File: src/rtl/uart_pkg.sv
// Shared definitions for the UART transmit sequencer.
// Holds the register map, the STATUS bit positions and the FSM encoding.
package uart_pkg;

  localparam logic [1:0] REG_CONTROL = 2'd0;
  localparam logic [1:0] REG_DATA_TX = 2'd1;
  localparam logic [1:0] REG_STATUS  = 2'd2;
  localparam logic [1:0] REG_DATA_RX = 2'd3;

  localparam int BUSY_BIT = 1;
  localparam int DONE_BIT = 0;

  typedef enum logic [2:0] {
    ST_IDLE     = 3'd0,
    ST_LOAD     = 3'd1,
    ST_START    = 3'd2,
    ST_POLL_RD  = 3'd3,
    ST_POLL_CHK = 3'd4,
    ST_CLEAR    = 3'd5
  } seq_state_t;

endpackage

File: src/rtl/uart_tx_sequencer_if.sv
// Byte stream in, register-file access out, bundled for the UART transmit sequencer.
// slave = the sequencer's view; master = producer plus register-file side.
interface uart_tx_sequencer_if #(parameter int WIDTH = 8);

  logic             s_valid;
  logic [WIDTH-1:0] s_data;
  logic             s_ready;
  logic             rf_wr_en;
  logic [1:0]       rf_wr_addr;
  logic [WIDTH-1:0] rf_wr_data;
  logic             rf_rd_en;
  logic [1:0]       rf_rd_addr;
  logic [WIDTH-1:0] rf_rd_data;

  modport slave (
    input  s_valid, s_data, rf_rd_data,
    output s_ready, rf_wr_en, rf_wr_addr, rf_wr_data, rf_rd_en, rf_rd_addr
  );

  modport master (
    output s_valid, s_data, rf_rd_data,
    input  s_ready, rf_wr_en, rf_wr_addr, rf_wr_data, rf_rd_en, rf_rd_addr
  );

endinterface

File: src/rtl/sync_fifo.sv
// Small synchronous byte FIFO with a registered "has room" flag.
// DEPTH must be a power of two so the pointers wrap naturally.
module sync_fifo #(
  parameter int WIDTH = 8,
  parameter int DEPTH = 4
) (
  input  logic             clk,
  input  logic             arst_n,
  input  logic             push,
  input  logic             pop,
  input  logic [WIDTH-1:0] din,
  output logic [WIDTH-1:0] head,
  output logic             full,
  output logic             empty,
  output logic             ready
);

  localparam int AW = $clog2(DEPTH);

  logic [WIDTH-1:0] mem [DEPTH];
  logic [AW-1:0]    wr_ptr;
  logic [AW-1:0]    rd_ptr;
  logic [AW:0]      count;
  logic [AW:0]      count_nxt;
  logic             do_push;
  logic             do_pop;

  assign full    = (count == (AW+1)'(DEPTH));
  assign empty   = (count == '0);
  assign do_push = push && !full;
  assign do_pop  = pop && !empty;
  assign head    = mem[rd_ptr];

  always_comb begin
    count_nxt = count;
    case ({do_push, do_pop})
      2'b10:   count_nxt = count + 1'b1;
      2'b01:   count_nxt = count - 1'b1;
      default: count_nxt = count;
    endcase
  end

  always_ff @(posedge clk) begin
    if (do_push) mem[wr_ptr] <= din;
  end

  // ready is registered so the producer sees 0 while reset is held
  always_ff @(posedge clk or negedge arst_n) begin
    if (!arst_n) begin
      wr_ptr <= '0;
      rd_ptr <= '0;
      count  <= '0;
      ready  <= 1'b0;
    end else begin
      if (do_push) wr_ptr <= wr_ptr + 1'b1;
      if (do_pop)  rd_ptr <= rd_ptr + 1'b1;
      count <= count_nxt;
      ready <= (count_nxt != (AW+1)'(DEPTH));
    end
  end

endmodule

File: src/rtl/uart_tx_sequencer.sv
// Buffers stream bytes and runs one UART transmit per byte through the register file.
// Optional poll timeout is enabled by defining UART_SEQ_TIMEOUT_EN.
//
// state       | meaning
// IDLE        | wait for a queued byte, pop it into byte_q
// LOAD        | write byte_q to DATA_TX
// START       | write START_VAL to CONTROL, forget any earlier busy
// POLL_RD     | read STATUS
// POLL_CHK    | inspect STATUS, finish once done follows an observed busy
// CLEAR       | write 0 to CONTROL, report the byte as sent
module uart_tx_sequencer
  import uart_pkg::*;
#(
  parameter int               WIDTH       = 8,
  parameter int               DEPTH       = 4,
  parameter logic [WIDTH-1:0] START_VAL   = {{(WIDTH-1){1'b0}}, 1'b1},
  parameter int               TIMEOUT_CYC = 4096
) (
  input  logic                clk,
  input  logic                arst_n,
  uart_tx_sequencer_if.slave  bus,
  output logic                tx_sent,
  output logic                idle,
  output logic                err_timeout,
  input  logic                err_clr
);

  seq_state_t       state, state_nxt;
  logic [WIDTH-1:0] byte_q, byte_nxt, fifo_head;
  logic             seen_busy, seen_busy_nxt;
  logic             fifo_push, fifo_pop, fifo_full, fifo_empty, fifo_ready;
  logic             st_busy, st_done;
  logic             tmo_hit, tmo_take, tmo_flag;
  logic             wr_en_d, rd_en_d, tx_sent_d;
  logic [1:0]       wr_addr_d, rd_addr_d;
  logic [WIDTH-1:0] wr_data_d;
  logic             unused_rd_bits;

  assign bus.s_ready    = fifo_ready;
  assign fifo_push      = bus.s_valid && fifo_ready && !fifo_full;
  assign st_busy        = bus.rf_rd_data[BUSY_BIT];
  assign st_done        = bus.rf_rd_data[DONE_BIT];
  assign unused_rd_bits = ^bus.rf_rd_data;

  sync_fifo #(.WIDTH(WIDTH), .DEPTH(DEPTH)) u_fifo (
    .clk   (clk),
    .arst_n(arst_n),
    .push  (fifo_push),
    .pop   (fifo_pop),
    .din   (bus.s_data),
    .head  (fifo_head),
    .full  (fifo_full),
    .empty (fifo_empty),
    .ready (fifo_ready)
  );

`ifdef UART_SEQ_TIMEOUT_EN
  localparam int TW = $clog2(TIMEOUT_CYC + 1);
  logic [TW-1:0] tmo_cnt;
  logic          polling;

  assign polling = (state == ST_POLL_RD) || (state == ST_POLL_CHK);
  assign tmo_hit = polling && (tmo_cnt == TW'(TIMEOUT_CYC - 1));

  // set has priority over a simultaneous err_clr
  always_ff @(posedge clk or negedge arst_n) begin
    if (!arst_n) begin
      tmo_cnt     <= '0;
      tmo_flag    <= 1'b0;
      err_timeout <= 1'b0;
    end else begin
      if (state == ST_START)  tmo_cnt <= '0;
      else if (polling)       tmo_cnt <= tmo_cnt + 1'b1;
      if (tmo_take)                tmo_flag <= 1'b1;
      else if (state == ST_CLEAR)  tmo_flag <= 1'b0;
      if (tmo_take)      err_timeout <= 1'b1;
      else if (err_clr)  err_timeout <= 1'b0;
    end
  end
`else
  localparam int unused_tmo_cyc = TIMEOUT_CYC;
  logic unused_tmo;

  assign tmo_hit     = 1'b0;
  assign tmo_flag    = 1'b0;
  assign err_timeout = 1'b0;
  assign unused_tmo  = tmo_take ^ err_clr;
`endif

  always_comb begin
    state_nxt     = state;
    byte_nxt      = byte_q;
    seen_busy_nxt = seen_busy;
    fifo_pop      = 1'b0;
    tmo_take      = 1'b0;
    wr_en_d       = 1'b0;
    wr_addr_d     = REG_CONTROL;
    wr_data_d     = '0;
    rd_en_d       = 1'b0;
    rd_addr_d     = REG_CONTROL;
    tx_sent_d     = 1'b0;
    unique case (state)
      ST_IDLE: begin
        if (!fifo_empty) begin
          byte_nxt  = fifo_head;
          fifo_pop  = 1'b1;
          state_nxt = ST_LOAD;
        end
      end
      ST_LOAD: begin
        wr_en_d   = 1'b1;
        wr_addr_d = REG_DATA_TX;
        wr_data_d = byte_q;
        state_nxt = ST_START;
      end
      ST_START: begin
        wr_en_d       = 1'b1;
        wr_data_d     = START_VAL;
        seen_busy_nxt = 1'b0;
        state_nxt     = ST_POLL_RD;
      end
      ST_POLL_RD: begin
        rd_en_d   = 1'b1;
        rd_addr_d = REG_STATUS;
        tmo_take  = tmo_hit;
        state_nxt = tmo_hit ? ST_CLEAR : ST_POLL_CHK;
      end
      ST_POLL_CHK: begin
        if (st_busy) seen_busy_nxt = 1'b1;
        // a done bit with no busy seen since START is left over from the last byte
        if ((seen_busy || st_busy) && st_done && !st_busy) begin
          state_nxt = ST_CLEAR;
        end else if (tmo_hit) begin
          tmo_take  = 1'b1;
          state_nxt = ST_CLEAR;
        end else begin
          state_nxt = ST_POLL_RD;
        end
      end
      ST_CLEAR: begin
        wr_en_d   = 1'b1;
        tx_sent_d = !tmo_flag;
        state_nxt = ST_IDLE;
      end
      default: state_nxt = ST_IDLE;
    endcase
  end

  // bus outputs are registered decodes of the current state
  always_ff @(posedge clk or negedge arst_n) begin
    if (!arst_n) begin
      state          <= ST_IDLE;
      byte_q         <= '0;
      seen_busy      <= 1'b0;
      bus.rf_wr_en   <= 1'b0;
      bus.rf_wr_addr <= '0;
      bus.rf_wr_data <= '0;
      bus.rf_rd_en   <= 1'b0;
      bus.rf_rd_addr <= '0;
      tx_sent        <= 1'b0;
      idle           <= 1'b1;
    end else begin
      state          <= state_nxt;
      byte_q         <= byte_nxt;
      seen_busy      <= seen_busy_nxt;
      bus.rf_wr_en   <= wr_en_d;
      bus.rf_wr_addr <= wr_addr_d;
      bus.rf_wr_data <= wr_data_d;
      bus.rf_rd_en   <= rd_en_d;
      bus.rf_rd_addr <= rd_addr_d;
      tx_sent        <= tx_sent_d;
      idle           <= (state == ST_IDLE) && fifo_empty;
    end
  end

endmodule
File: src/flat_wrapper.sv
// flat-port wrapper written by rule: the top's interface ports become plain ports
module uart_tx_sequencer_flat import uart_pkg::*;
#(
  parameter int               WIDTH       = 8,
  parameter int               DEPTH       = 4,
  parameter logic [WIDTH-1:0] START_VAL   = {{(WIDTH-1){1'b0}}, 1'b1},
  parameter int               TIMEOUT_CYC = 4096
)
  (clk, arst_n, tx_sent, idle, err_timeout, err_clr, bus_s_valid, bus_s_data, bus_rf_rd_data, bus_s_ready, bus_rf_wr_en, bus_rf_wr_addr, bus_rf_wr_data, bus_rf_rd_en, bus_rf_rd_addr);
  uart_tx_sequencer_if #(.WIDTH(WIDTH)) bus_i ();
  input  logic clk;
  input  logic arst_n;
  output logic tx_sent;
  output logic idle;
  output logic err_timeout;
  input  logic err_clr;
  input wire logic [$bits(bus_i.s_valid)-1:0] bus_s_valid;
  input wire logic [$bits(bus_i.s_data)-1:0] bus_s_data;
  input wire logic [$bits(bus_i.rf_rd_data)-1:0] bus_rf_rd_data;
  output wire logic [$bits(bus_i.s_ready)-1:0] bus_s_ready;
  output wire logic [$bits(bus_i.rf_wr_en)-1:0] bus_rf_wr_en;
  output wire logic [$bits(bus_i.rf_wr_addr)-1:0] bus_rf_wr_addr;
  output wire logic [$bits(bus_i.rf_wr_data)-1:0] bus_rf_wr_data;
  output wire logic [$bits(bus_i.rf_rd_en)-1:0] bus_rf_rd_en;
  output wire logic [$bits(bus_i.rf_rd_addr)-1:0] bus_rf_rd_addr;
  assign bus_i.s_valid = bus_s_valid;
  assign bus_i.s_data = bus_s_data;
  assign bus_i.rf_rd_data = bus_rf_rd_data;
  assign bus_s_ready = bus_i.s_ready;
  assign bus_rf_wr_en = bus_i.rf_wr_en;
  assign bus_rf_wr_addr = bus_i.rf_wr_addr;
  assign bus_rf_wr_data = bus_i.rf_wr_data;
  assign bus_rf_rd_en = bus_i.rf_rd_en;
  assign bus_rf_rd_addr = bus_i.rf_rd_addr;
  uart_tx_sequencer #(.WIDTH(WIDTH), .DEPTH(DEPTH), .START_VAL(START_VAL), .TIMEOUT_CYC(TIMEOUT_CYC)) u_core (.clk(clk), .arst_n(arst_n), .bus(bus_i), .tx_sent(tx_sent), .idle(idle), .err_timeout(err_timeout), .err_clr(err_clr));
endmodule
File: config.mk
export PLATFORM = ihp-sg13g2
export DESIGN_NAME = uart_tx_sequencer_flat
export DESIGN_NICKNAME = d
export VERILOG_FILES = /design/src/rtl/uart_pkg.sv /design/src/rtl/uart_tx_sequencer_if.sv /design/src/rtl/sync_fifo.sv /design/src/rtl/uart_tx_sequencer.sv /design/src/flat_wrapper.sv
export SDC_FILE = /design/constraint.sdc
export NUM_CORES = 1
export LEC_CHECK = 0
export BUFFER_PORTS_ARGS = -buffer_cell sg13g2_buf_2
export CORE_UTILIZATION = 34
export DETAILED_ROUTE_END_ITERATION = 10
export MAX_ROUTING_LAYER = Metal4
export SLEW_MARGIN = 20
export SYNTH_ARGS = -nofsm -noshare
export SYNTH_HDL_FRONTEND = slang
export SYNTH_SLANG_ARGS = --single-unit
File: constraint.sdc
create_clock -name clk -period 1.2 [get_ports clk]
set_input_delay 0.18 -clock clk [delete_from_list [all_inputs] [get_ports clk]]
set_output_delay 0.18 -clock clk [all_outputs]
set_load 0.05 [all_outputs]
==> out/results.txt, run 1 <==
status = finished, violations left
failing checks = max-fanout violations
leakage power = 589 nW
element type at the critical path start = flip-flop
starting density of the core = 35.0%
count of pins over their slew limit = 0
max-fanout violation count = 1
Clk pin slew, worst setup/hold paths = 30 ps
crit path max-delay cell type = and3_1
row count = 32
Storage cell area = 3180 um2
final setup vio count = 0
Fin Hold WS = 63.3 ps
most area-consuming cells after synthesis = dfrbpq_1 61%, mux2_1 15%, mux4_1 5.8%
dominant register cell in the synthesized netlist = dfrbpq_1
final clock skew = 2.93 ps
clock tree from TritonCTS = built
routed length per instance = 23.7 um
Total Die Area = 25300 um2
count of input and output buffers = 27
fmax = 0.930 GHz
Arrival @ worst endpoint = 1290 ps
Worst slew margin = 91.2%
proportion of layout cells with a drive suffix above 1 = 18.5%
cell at the root of the clock tree = buf_4
actual transition at the worst max-transition pin = 220 ps
final layout net count = 310
Mapped Area = 5240 um2
hold-fix buffers at CTS = 0
remaining antenna violation count after routing = 0
total of flip-flops plus latches after synthesis = 65
detailed-placement wirelength estimate = 5130 um
area overhead of the layout relative to synthesis = 17.0%
utilization of the core after routing = 41.0%
sequential cell area fraction in the yosys report = 60.7%
DRC Markers = 0
Synth area leader = dfrbpq_1
sum of overflow across all layers after global routing = 0
number of optimization iterations in the first detailed-route pass = 4
worst endpoint required time = 1410 ps
min Tclk post-route = 1080 ps
die outline height = 159 um
Die Span X = 159 um
count of buffering cells on the critical path with inverters included = 1
post-CTS repair timing setup buffer count = 0
largest driver fanout on the critical path = 6
unrepaired setup endpoints after global routing = false
number of clock sinks seen by CTS = 65
number of gates resized after cts = 0
classification of the worst-slack hold path = input port to flip-flop
via count of the first global-routing pass = 1803
number of buffers created by CTS = 17
Diodes inserted = 0
total number of vias = 1612
violation count after the first detailed-route iteration = 86
portion of the clock cycle consumed by the worst path in the final layout = 89.7%
insertion delay of the later-clocked pin in the worst-skew pair = 330 ps
Setup Total Neg Slack = 0 ps
largest net degree at the start of global routing = 17
pre-CTS setup slack = 106 ps
family with the most delay on the worst path = simple AND/OR/NAND/NOR gates
RD Place Congestion = 0.585
most used cells in the layout excluding fill and tap cells = 65 x dfrbpq_1, 43 x mux2_1, 32 x tiehi
Multi-input gate area = 1790 um2
CTS HTree Levels = 4
initial antenna violation count = 0
placeable core region = 15000 um2
cell-by-cell trace of the critical path = nand2_2 > a21oi_2 > and3_1 > buf_8 > mux2_1
Crit. End Element = flip-flop
well-tap cell count = 0
Max Cap Viol = 0
GRT Resource Usage Total = 5.88%
post-synthesis average cell area = 25.2 um2
global-route wire length before repair = 11800 um
Vias per Instance = 5.32
post-synthesis cell type count = 34
count of filler cells inserted in the layout = 906
setup slack after layout = 124 ps
maximum cell stage delay along the critical path = 230 ps
Post-Synthesis Cells = 208
DRT Wirelength = 7170 um
Final Hold Viols = 0
count of warnings emitted by yosys = 1
kind of critical path = flip-flop to flip-flop
Peak supply drop = 9.44 mV
total power after layout = 0.00890 W
portion of synthesized cell area occupied by the leading cell type = 60.7%
Longest Clk Path Bufs = 2
power per standard cell area = 1450 nW/um2
commonest non-fill, non-tap cell in the layout = dfrbpq_1
number of top-level pins = 38
## flip-flops by register name (all words and copies together), names as in the netlist
| name | cells |
|---|---|
| u_core.seen_busy | 1 |
| u_core.u_fifo.wr_ptr | 2 |
| u_core.u_fifo.ready | 1 |
| u_core.u_fifo.count | 3 |
| u_core.u_fifo.mem | 32 |
| u_core.idle | 1 |
| u_core.state | 3 |
| u_core.bus.rf_wr_addr | 1 |
| u_core.u_fifo.rd_ptr | 2 |
| u_core.bus.rf_wr_data | 8 |
| u_core.bus.rf_rd_en | 1 |
| u_core.byte_q | 8 |
| u_core.bus.rf_wr_en | 1 |
| u_core.tx_sent | 1 |
## worst paths after layout
check                                          from                        to  depth (start not counted)  slack, ps
worst max-delay path            u_core.u_fifo.ready   u_core.u_fifo.mem[3][1]                          5        120
worst min-delay path              bus_rf_rd_data[1]          u_core.seen_busy                          3         60
worst max register to register  u_core.u_fifo.ready   u_core.u_fifo.mem[3][1]                          5        120
worst min register to register     u_core.byte_q[7]  u_core.bus.rf_wr_data[7]                          1        270
max in group asynchronous                    arst_n           u_core.state[0]                          2        830
min in group asynchronous                    arst_n  u_core.bus.rf_wr_data[0]                          1         90
## per-stage QoR
| step | area [um2] | std cells |
|---|---|---|
| floorplan | 5480 | 241 |
| global placement | 5660 | 271 |
| detailed placement | 5660 | 271 |
| CTS | 6130 | 303 |
| global route | 6130 | 303 |
| finish | 6130 | 303 |
## layout make-up
class                   count  area share, %
clock buffers              17           6.39
clock inverters            15           1.33
inverters                   3          0.266
multi-input cells         122           29.1
flip-flops and latches     65           51.9
tie cells                  35           4.14
repair buffers             46           6.86
## cell families (layout without fill, tap and decap cells)
kind of cell	count (synthesis)	in the layout	share of synthesized area [%]
other	2	35	0.277
AOI/OAI and AO/OA	16	16	2.98
buffers and inverters	19	81	4.95
muxes	51	51	20.7
DFF	65	65	60.7
and+or+nand+nor	51	51	9.27
xor gates and xnor gates	4	4	1.11
## worst register-to-register path: cells and delay by family (launching register included)
| family | cells | stage delay [ps] |
|---|---|---|
| AO/OA/AOI/OAI | 1 | 150 |
| buffers and inverters | 1 | 120 |
| multiplexers | 1 | 160 |
| flip-flops | 1 | 210 |
| AND/OR/NAND/NOR | 2 | 320 |
## synthesized netlist by cell type, types with 2 or more instances
cell and count:
dfrbpq_1 65, mux2_1 43, and2_1 11, mux4_1 8, o21ai_1 8, nand2_1 7, a21oi_1 5, buf_1 5
buf_4 5, nor2_1 5, nand2b_1 4, nand3b_1 4, nor2b_1 4, buf_8 3, inv_1 3, nand3_1 3
nor2_2 3, and3_1 2, buf_2 2, nand2_2 2, xnor2_1 2, xor2_1 2
## power breakdown
| part | internal [W] | switching, W |
|---|---|---|
| logic | 0.00136 | 0.00113 |
| registers | 0.00438 | 0.000381 |
| clock network | 0.00104 | 0.000615 |
## layer usage
metal | wire, um | GRT usage (%)
Metal3 | 3190 | 6.66
Metal2 | 3930 | 10.7
Metal5 | 0 | -
Metal4 | 39 | 0
(Power assumes the default switching activity.)
==> run 2, diff against run 1 <==
==> constraint.sdc (replaced) <==
create_clock -name clk -period 1.2 [get_ports clk]
set_input_delay 0.06 -clock clk [delete_from_list [all_inputs] [get_ports clk]]
set_output_delay 0.06 -clock clk [all_outputs]
set_load 0.05 [all_outputs]
==> run 2 against run 1 <==
The run still ends with max-fanout violations unresolved. Maximum frequency up 0.31%. Via count up 7.0%. Total power up 0.55%. Critical endpoint is now u_core.u_fifo.mem[3][4].
==> out/results.txt, run 2 (synthesis gave the netlist of run 1 again) <==
via count of the first global-routing pass = 1847 (+2.4%)
min Tclk post-route = 1070 ps (-3.33 ps)
Crit. End Element = flip-flop
leakage power = 582 nW (-1.2%)
largest driver fanout on the critical path = 6 (unchanged)
die outline height = 159 um (unchanged)
insertion delay of the later-clocked pin in the worst-skew pair = 330 ps (about the same)
number of gates resized after cts = 0 (unchanged)
well-tap cell count = 0 (unchanged)
Total Die Area = 25300 um2 (unchanged)
post-CTS repair timing setup buffer count = 0 (unchanged)
Final Hold Viols = 0 (unchanged)
DRT Wirelength = 7220 um (+0.75%)
element type at the critical path start = flip-flop
fmax = 0.932 GHz (+0.31%)
worst setup slack for register-to-register paths = 130 ps (about the same)
starting density of the core = 35.0% (unchanged)
Global Route Metal2 Usage = 9.84% (-0.89 points)
Max Cap Viol = 0 (unchanged)
sum of overflow across all layers after global routing = 0 (unchanged)
max reg flops = 32 (unchanged)
Setup Total Neg Slack = 0 ps (unchanged)
Peak supply drop = 43.0 mV (+360%)
number of buffers created by CTS = 17 (unchanged)
commonest non-fill, non-tap cell in the layout = dfrbpq_1
number of optimization iterations in the first detailed-route pass = 4 (unchanged)
largest net degree at the start of global routing = 17 (unchanged)
cell at the root of the clock tree = buf_4
remaining antenna violation count after routing = 0 (unchanged)
final clock skew = 2.64 ps (-0.291 ps)
Diodes inserted = 0 (unchanged)
total number of vias = 1725 (+7.0%)
Arrival @ worst endpoint = 1280 ps (about the same)
pre-CTS setup slack = 130 ps (+24.2 ps)
proportion of layout cells with a drive suffix above 1 = 18.2% (-0.27 points)
detailed-placement wirelength estimate = 5140 um (+0.28%)
placeable core region = 15000 um2 (unchanged)
hold-fix buffers at CTS = 10 (+10)
largest reg by FF count = u_core.u_fifo.mem
GRT Resource Usage Total = 5.74% (-0.14 points)
routing usage on Metal3 = 6.98% (+0.33 points)
power per standard cell area = 1420 nW/um2 (-2.1%)
classification of the worst-slack hold path = input port to flip-flop
area overhead of the layout relative to synthesis = 20.1%
largest registers = u_core.u_fifo.mem x32, u_core.bus.rf_wr_data x8, u_core.byte_q x8
busiest grt layer = Metal2
kind of critical path = flip-flop to flip-flop
Vias per Instance = 5.51 (+3.6%)
global-route wire length before repair = 11600 um (-1.3%)
count of pins over their slew limit = 0 (unchanged)
initial antenna violation count = 0 (unchanged)
Die Span X = 159 um (unchanged)
most used cells in the layout excluding fill and tap cells = 65 x dfrbpq_1, 43 x mux2_1, 32 x tiehi
DRC Markers = 0 (unchanged)
Worst slew margin = 91.2% (about the same)
failing checks = max-fanout violations
actual transition at the worst max-transition pin = 221 ps (+1.33 ps)
final setup vio count = 0 (unchanged)
max-fanout violation count = 1 (unchanged)
final layout net count = 320 (+3.2%)
Longest Clk Path Bufs = 2 (unchanged)
RD Place Congestion = 0.584 (about the same)
Clk pin slew, worst setup/hold paths = 30 ps (about the same)
unrepaired setup endpoints after global routing = false
clock tree from TritonCTS = built
number of clock sinks seen by CTS = 65 (unchanged)
status = finished, violations left
worst endpoint required time = 1410 ps (about the same)
number of top-level pins = 38 (unchanged)
routed length per instance = 23.1 um (-2.5%)
CTS HTree Levels = 4 (unchanged)
count of input and output buffers = 27 (unchanged)
Metal4 track demand over resource = 0% (unchanged)
portion of the clock cycle consumed by the worst path in the final layout = 89.4% (-0.28 points)
setup slack after layout = 128 ps (+3.33 ps)
row count = 32 (unchanged)
violation count after the first detailed-route iteration = 67 (-22%)
==> run 2: changes by cell type in the layout (fill, tap and decap cells not counted) <==
| cell | previous run | this run |
|---|---|---|
| buf_2 | 30 | 31 |
| dlygate4sd3_1 | 0 | 10 |
| buf_1 | 14 | 13 |
==> run 2: area by class of cell <==
cell class | instances | area, um2
Clock inverter | 15 | 81.6
Multi-Input combinational cell | 122 | 1790
Sequential cell | 65 | 3180
Inverter | 3 | 16.3
Fill cell | 889 | 8680
Tie cell | 35 | 254
Clock buffer | 17 | 392
Timing Repair Buffer | 56 | 586
==> run 2: worst paths after layout <==
check                                     from                        to  depth (start not counted)
max reg2reg                u_core.u_fifo.ready   u_core.u_fifo.mem[3][4]                          5
max                        u_core.u_fifo.ready   u_core.u_fifo.mem[3][4]                          5
min in group asynchronous               arst_n       u_core.u_fifo.ready                          2
min                                bus_s_valid   u_core.u_fifo.wr_ptr[0]                          4
max in group asynchronous               arst_n          u_core.byte_q[0]                          3
min reg2reg                   u_core.byte_q[5]  u_core.bus.rf_wr_data[5]                          1
==> run 2: worst max-delay path, cell delays in order, from the launching register on <==
cell	delay [ps]
dfrbpq_1	210
nand2_2	90
a21oi_2	150
and3_1	230
buf_8	120
mux2_1	160
==> run 2: metrics by stage <==
step / hold slack [ps] / instances / utilization [%] / instance area [um2] / total power [W]
after floorplan: 157 / 241 / - / 5480 / 0.00689
after global placement: 266 / 271 / 37.8 / 5660 / 0.00726
after detailed placement: 266 / 271 / 37.8 / 5660 / 0.00733
after CTS: 4.39 / 313 / 42.1 / 6300 / 0.00904
after global routing: 4.17 / 313 / 42.1 / 6300 / 0.00943
final: 12.5 / 313 / 42.1 / 6300 / 0.00895
==> run 2: layer usage <==
layer   vias up  wire [um]
Metal1      947          -
Metal2      749       3760
Metal3       29       3370
Metal4        0         95
Metal5        -          0
==> run 2: where the power goes <==
part,total [W],switching (W),internal (W)
Sequential,0.00475,0.000373,0.00438
Combinational,0.00255,0.00116,0.00138
Clock,0.00166,0.000616,0.00104
==> run 3, diff against run 2 <==
--- a/config.mk
+++ b/config.mk
@@ -5,8 +5,10 @@
 export SDC_FILE = /design/constraint.sdc
 export NUM_CORES = 1
 export LEC_CHECK = 0
+export ABC_AREA = 1
 export BUFFER_PORTS_ARGS = -buffer_cell sg13g2_buf_2
 export CORE_UTILIZATION = 34
+export CTS_CLUSTER_SIZE = 5
 export DETAILED_ROUTE_END_ITERATION = 10
 export MAX_ROUTING_LAYER = Metal4
 export SLEW_MARGIN = 20
==> run 3 against run 2 <==
Largest cell class unchanged. Combinational power down 11%. Sequential power decreased by 4%. The flow still finishes with violations (max-fanout violations). Synthesized cell count up 49%. Sequential share of layout area shrank 0.56 points. Routed wire length grew 6.5%.
==> out/results.txt, run 3 <==
largest reg by FF count = u_core.u_fifo.mem
most used cells in the layout excluding fill and tap cells = 66 x o21ai_1, 65 x dfrbpq_1, 56 x nand2_1
GRT Resource Usage Total = 6.17% (+0.43 points)
detailed-placement wirelength estimate = 5720 um (+11%)
kind of critical path = flip-flop to flip-flop
count of filler cells inserted in the layout = 911 (+2.5%)
final clock skew = 3.13 ps (+0.490 ps)
sequential cell area fraction in the yosys report = 61.3% (+0.57 points)
die outline height = 159 um (-0.36%)
Synth area leader = dfrbpq_1
portion of synthesized cell area occupied by the leading cell type = 61.3% (+0.57 points)
min Tclk post-route = 1060 ps (-9.73 ps)
total number of cells along the worst setup path = 5 (unchanged)
dominant register cell in the synthesized netlist = dfrbpq_1
cell-by-cell trace of the critical path = nor2_2 > a21oi_2 > nand3_1 > buf_1 > o21ai_1
row count = 32 (unchanged)
max reg flops = 32 (unchanged)
unrepaired setup endpoints after global routing = false
Max Cap Viol = 0 (unchanged)
count of placed standard cells in the final layout, fillers left out = 422 (+35%)
DRT Wirelength = 7690 um (+6.5%)
most area-consuming cells after synthesis = dfrbpq_1 61%, o21ai_1 12%, nand2_1 7.8%
count of warnings emitted by yosys = 1 (unchanged)
worst endpoint required time = 1400 ps (about the same)
Longest Clk Path Bufs = 2 (unchanged)
routed length per instance = 18.2 um (-21%)
number of clock sinks seen by CTS = 65 (unchanged)
failing checks = max-fanout violations
number of optimization iterations in the first detailed-route pass = 4 (unchanged)
starting density of the core = 34.9% (-0.056 points)
most common library cells after synthesis = 66 x o21ai_1, 65 x dfrbpq_1, 56 x nand2_1
number of buffers created by CTS = 17 (unchanged)
max-fanout violation count = 1 (unchanged)
placed cell areas = 5720 um2 (+0.96%)
fraction of power spent switching nets = 28.2% (+4.2 points)
number of top-level pins = 38 (unchanged)
RD Place Congestion = 0.577 (-1.2%)
final setup vio count = 0 (unchanged)
well-tap cell count = 0 (unchanged)
post-placement cell count = 379 (+40%)
Diodes inserted = 0 (unchanged)
post-synthesis cell type count = 25 (-26%)
Vias per Instance = 5.14 (-6.7%)
total of flip-flops plus latches after synthesis = 65 (unchanged)
clock tree from TritonCTS = built
placeable core region = 14900 um2 (-0.78%)
Total Die Area = 25200 um2 (-0.73%)
Clk pin slew, worst setup/hold paths = 30 ps (about the same)
Crit. End Element = flip-flop
Storage cell area = 3180 um2 (unchanged)
Mapped Area = 5190 um2 (-0.93%)
largest registers = u_core.u_fifo.mem x32, u_core.bus.rf_wr_data x8, u_core.byte_q x8
Peak supply drop = 38.8 mV (-9.7%)
element type at the critical path start = flip-flop
post-synthesis average cell area = 16.8 um2 (-34%)
Cells on Worst Hold Path = 5 (+1)
via count of the first global-routing pass = 2156 (+17%)
commonest non-fill, non-tap cell in the layout = o21ai_1
fmax = 0.941 GHz (+0.92%)
remaining antenna violation count after routing = 0 (unchanged)
family with the most delay on the worst path = simple AND/OR/NAND/NOR gates
Die Span X = 159 um (-0.36%)
power spent charging and discharging nets = 0.00240 W (+12%)
Worst slew margin = 92.0% (+0.80 points)
Multi-input gate area = 1610 um2 (-9.9%)
area overhead of the layout relative to synthesis = 22.6%
cell area after layout = 6370 um2 (+1.1%)
violation count after the first detailed-route iteration = 67 (unchanged)
cell at the root of the clock tree = buf_4
count of input and output buffers = 27 (unchanged)
sequential group share of total power = 53.8% (+0.7 points)
crit path max-delay cell type = dfrbpq_1
insertion delay of the later-clocked pin in the worst-skew pair = 330 ps (about the same)
count of buffering cells on the critical path with inverters included = 1 (unchanged)
leakage power = 565 nW (-3.0%)
count of pins over their slew limit = 0 (unchanged)
proportion of layout cells with a drive suffix above 1 = 13.0% (-5.2 points)
combinational power share = 26.5% (-1.9 points)
DRC Markers = 0 (unchanged)
largest net degree at the start of global routing = 17 (unchanged)
total number of vias = 2169 (+26%)
portion of the clock cycle consumed by the worst path in the final layout = 88.6% (-0.81 points)
final layout net count = 429 (+34%)
number of gates resized after cts = 0 (unchanged)
actual transition at the worst max-transition pin = 201 ps (-20.0 ps)
Final Hold Viols = 0 (unchanged)
Post-Synthesis Cells = 310 (+49%)
largest driver fanout on the critical path = 6 (unchanged)
CTS HTree Levels = 4 (unchanged)
status = finished, violations left
dominant cell by count in the synthesized netlist = o21ai_1
Clk network pwr share = 19.6% (+1.1 points)
maximum cell stage delay along the critical path = 230 ps (about the same)
power per standard cell area = 1340 nW/um2 (-6.0%)
Pint = 0.00610 W (-10%)
classification of the worst-slack hold path = input port to flip-flop
sum of overflow across all layers after global routing = 0 (unchanged)
Arrival @ worst endpoint = 1270 ps (about the same)
global-route wire length before repair = 12700 um (+9.6%)
Worst Reg-to-Reg Cells = 5 (unchanged)
Setup Total Neg Slack = 0 ps (unchanged)
initial antenna violation count = 0 (unchanged)
[run 3: final timing paths]
| check | startpoint | endpoint | slack, ps |
|---|---|---|---|
| hold reg to reg | u_core.byte_q[4] | u_core.bus.rf_wr_data[4] | 280 |
| max in group asynchronous | arst_n | u_core.byte_q[6] | 610 |
| min in group asynchronous | arst_n | u_core.bus.rf_rd_en | 320 |
| setup / recovery | u_core.u_fifo.count[0] | u_core.u_fifo.mem[2][4] | 140 |
| hold / removal | bus_s_valid | u_core.u_fifo.wr_ptr[1] | 60 |
| setup reg to reg | u_core.u_fifo.count[0] | u_core.u_fifo.mem[2][4] | 140 |
[run 3: worst min-delay path, stage by stage]
cell,delay [ps]
buf_2,60
nand2_1,60
a21oi_2,60
nand3_1,60
nand2_1,60
[run 3: per-layer routing]
metal / global-route usage [%] / routed length (um)
Metal2: 11.3 / 4160
Metal4: 0 / 68
Metal3: 6.93 / 3460
Metal5: - / 0
[run 3: layout make-up]
cell class,instances,area share (%)
clock inverter,15,1.28
clock buffer,17,6.15
multi-input combinational,186,25.3
inverter,40,3.45
timing repair buffer,64,9.88
tie,35,3.99
sequential,65,50.0
[run 3: logic make-up after synthesis]
| logic type | share of synthesized area, % |
|---|---|
| and+or+nand+nor | 15.7 |
| xor gates and xnor gates | 0.838 |
| buffers and inverters | 7.44 |
| AOI/OAI and AO/OA | 14.1 |
| other | 0.279 |
| DFF | 61.3 |
| muxes | 0.349 |
[run 3: timing repair]
item / CTS / global route
hold buffers: 11 / 0
setup buffers: 0 / 0
hold endpoints to repair: 38 / 0
[run 3: power groups by stage]
stage	logic, W	clock network, W	registers (W)
finish	0.00226	0.00167	0.00458
global route	0.00255	0.00182	0.00465
CTS	0.00227	0.00172	0.00459
detailed placement	0.00224	0	0.00461
global placement	0.00219	0	0.00459
floorplan	0.00149	0	0.00475
[run 3: per-stage QoR]
stage | util (%) | setup slack, ps | hold WS (ps) | total power, W
2_1_floorplan | - | 181 | 157 | 0.00624
3_3_place_gp | 38.5 | 109 | 258 | 0.00678
3_5_place_dp | 38.5 | 106 | 264 | 0.00685
4_1_cts | 42.9 | 91.9 | 55.4 | 0.00858
5_1_grt | 42.9 | 16.8 | 67.3 | 0.00902
6_report | 42.9 | 137 | 57.3 | 0.00851
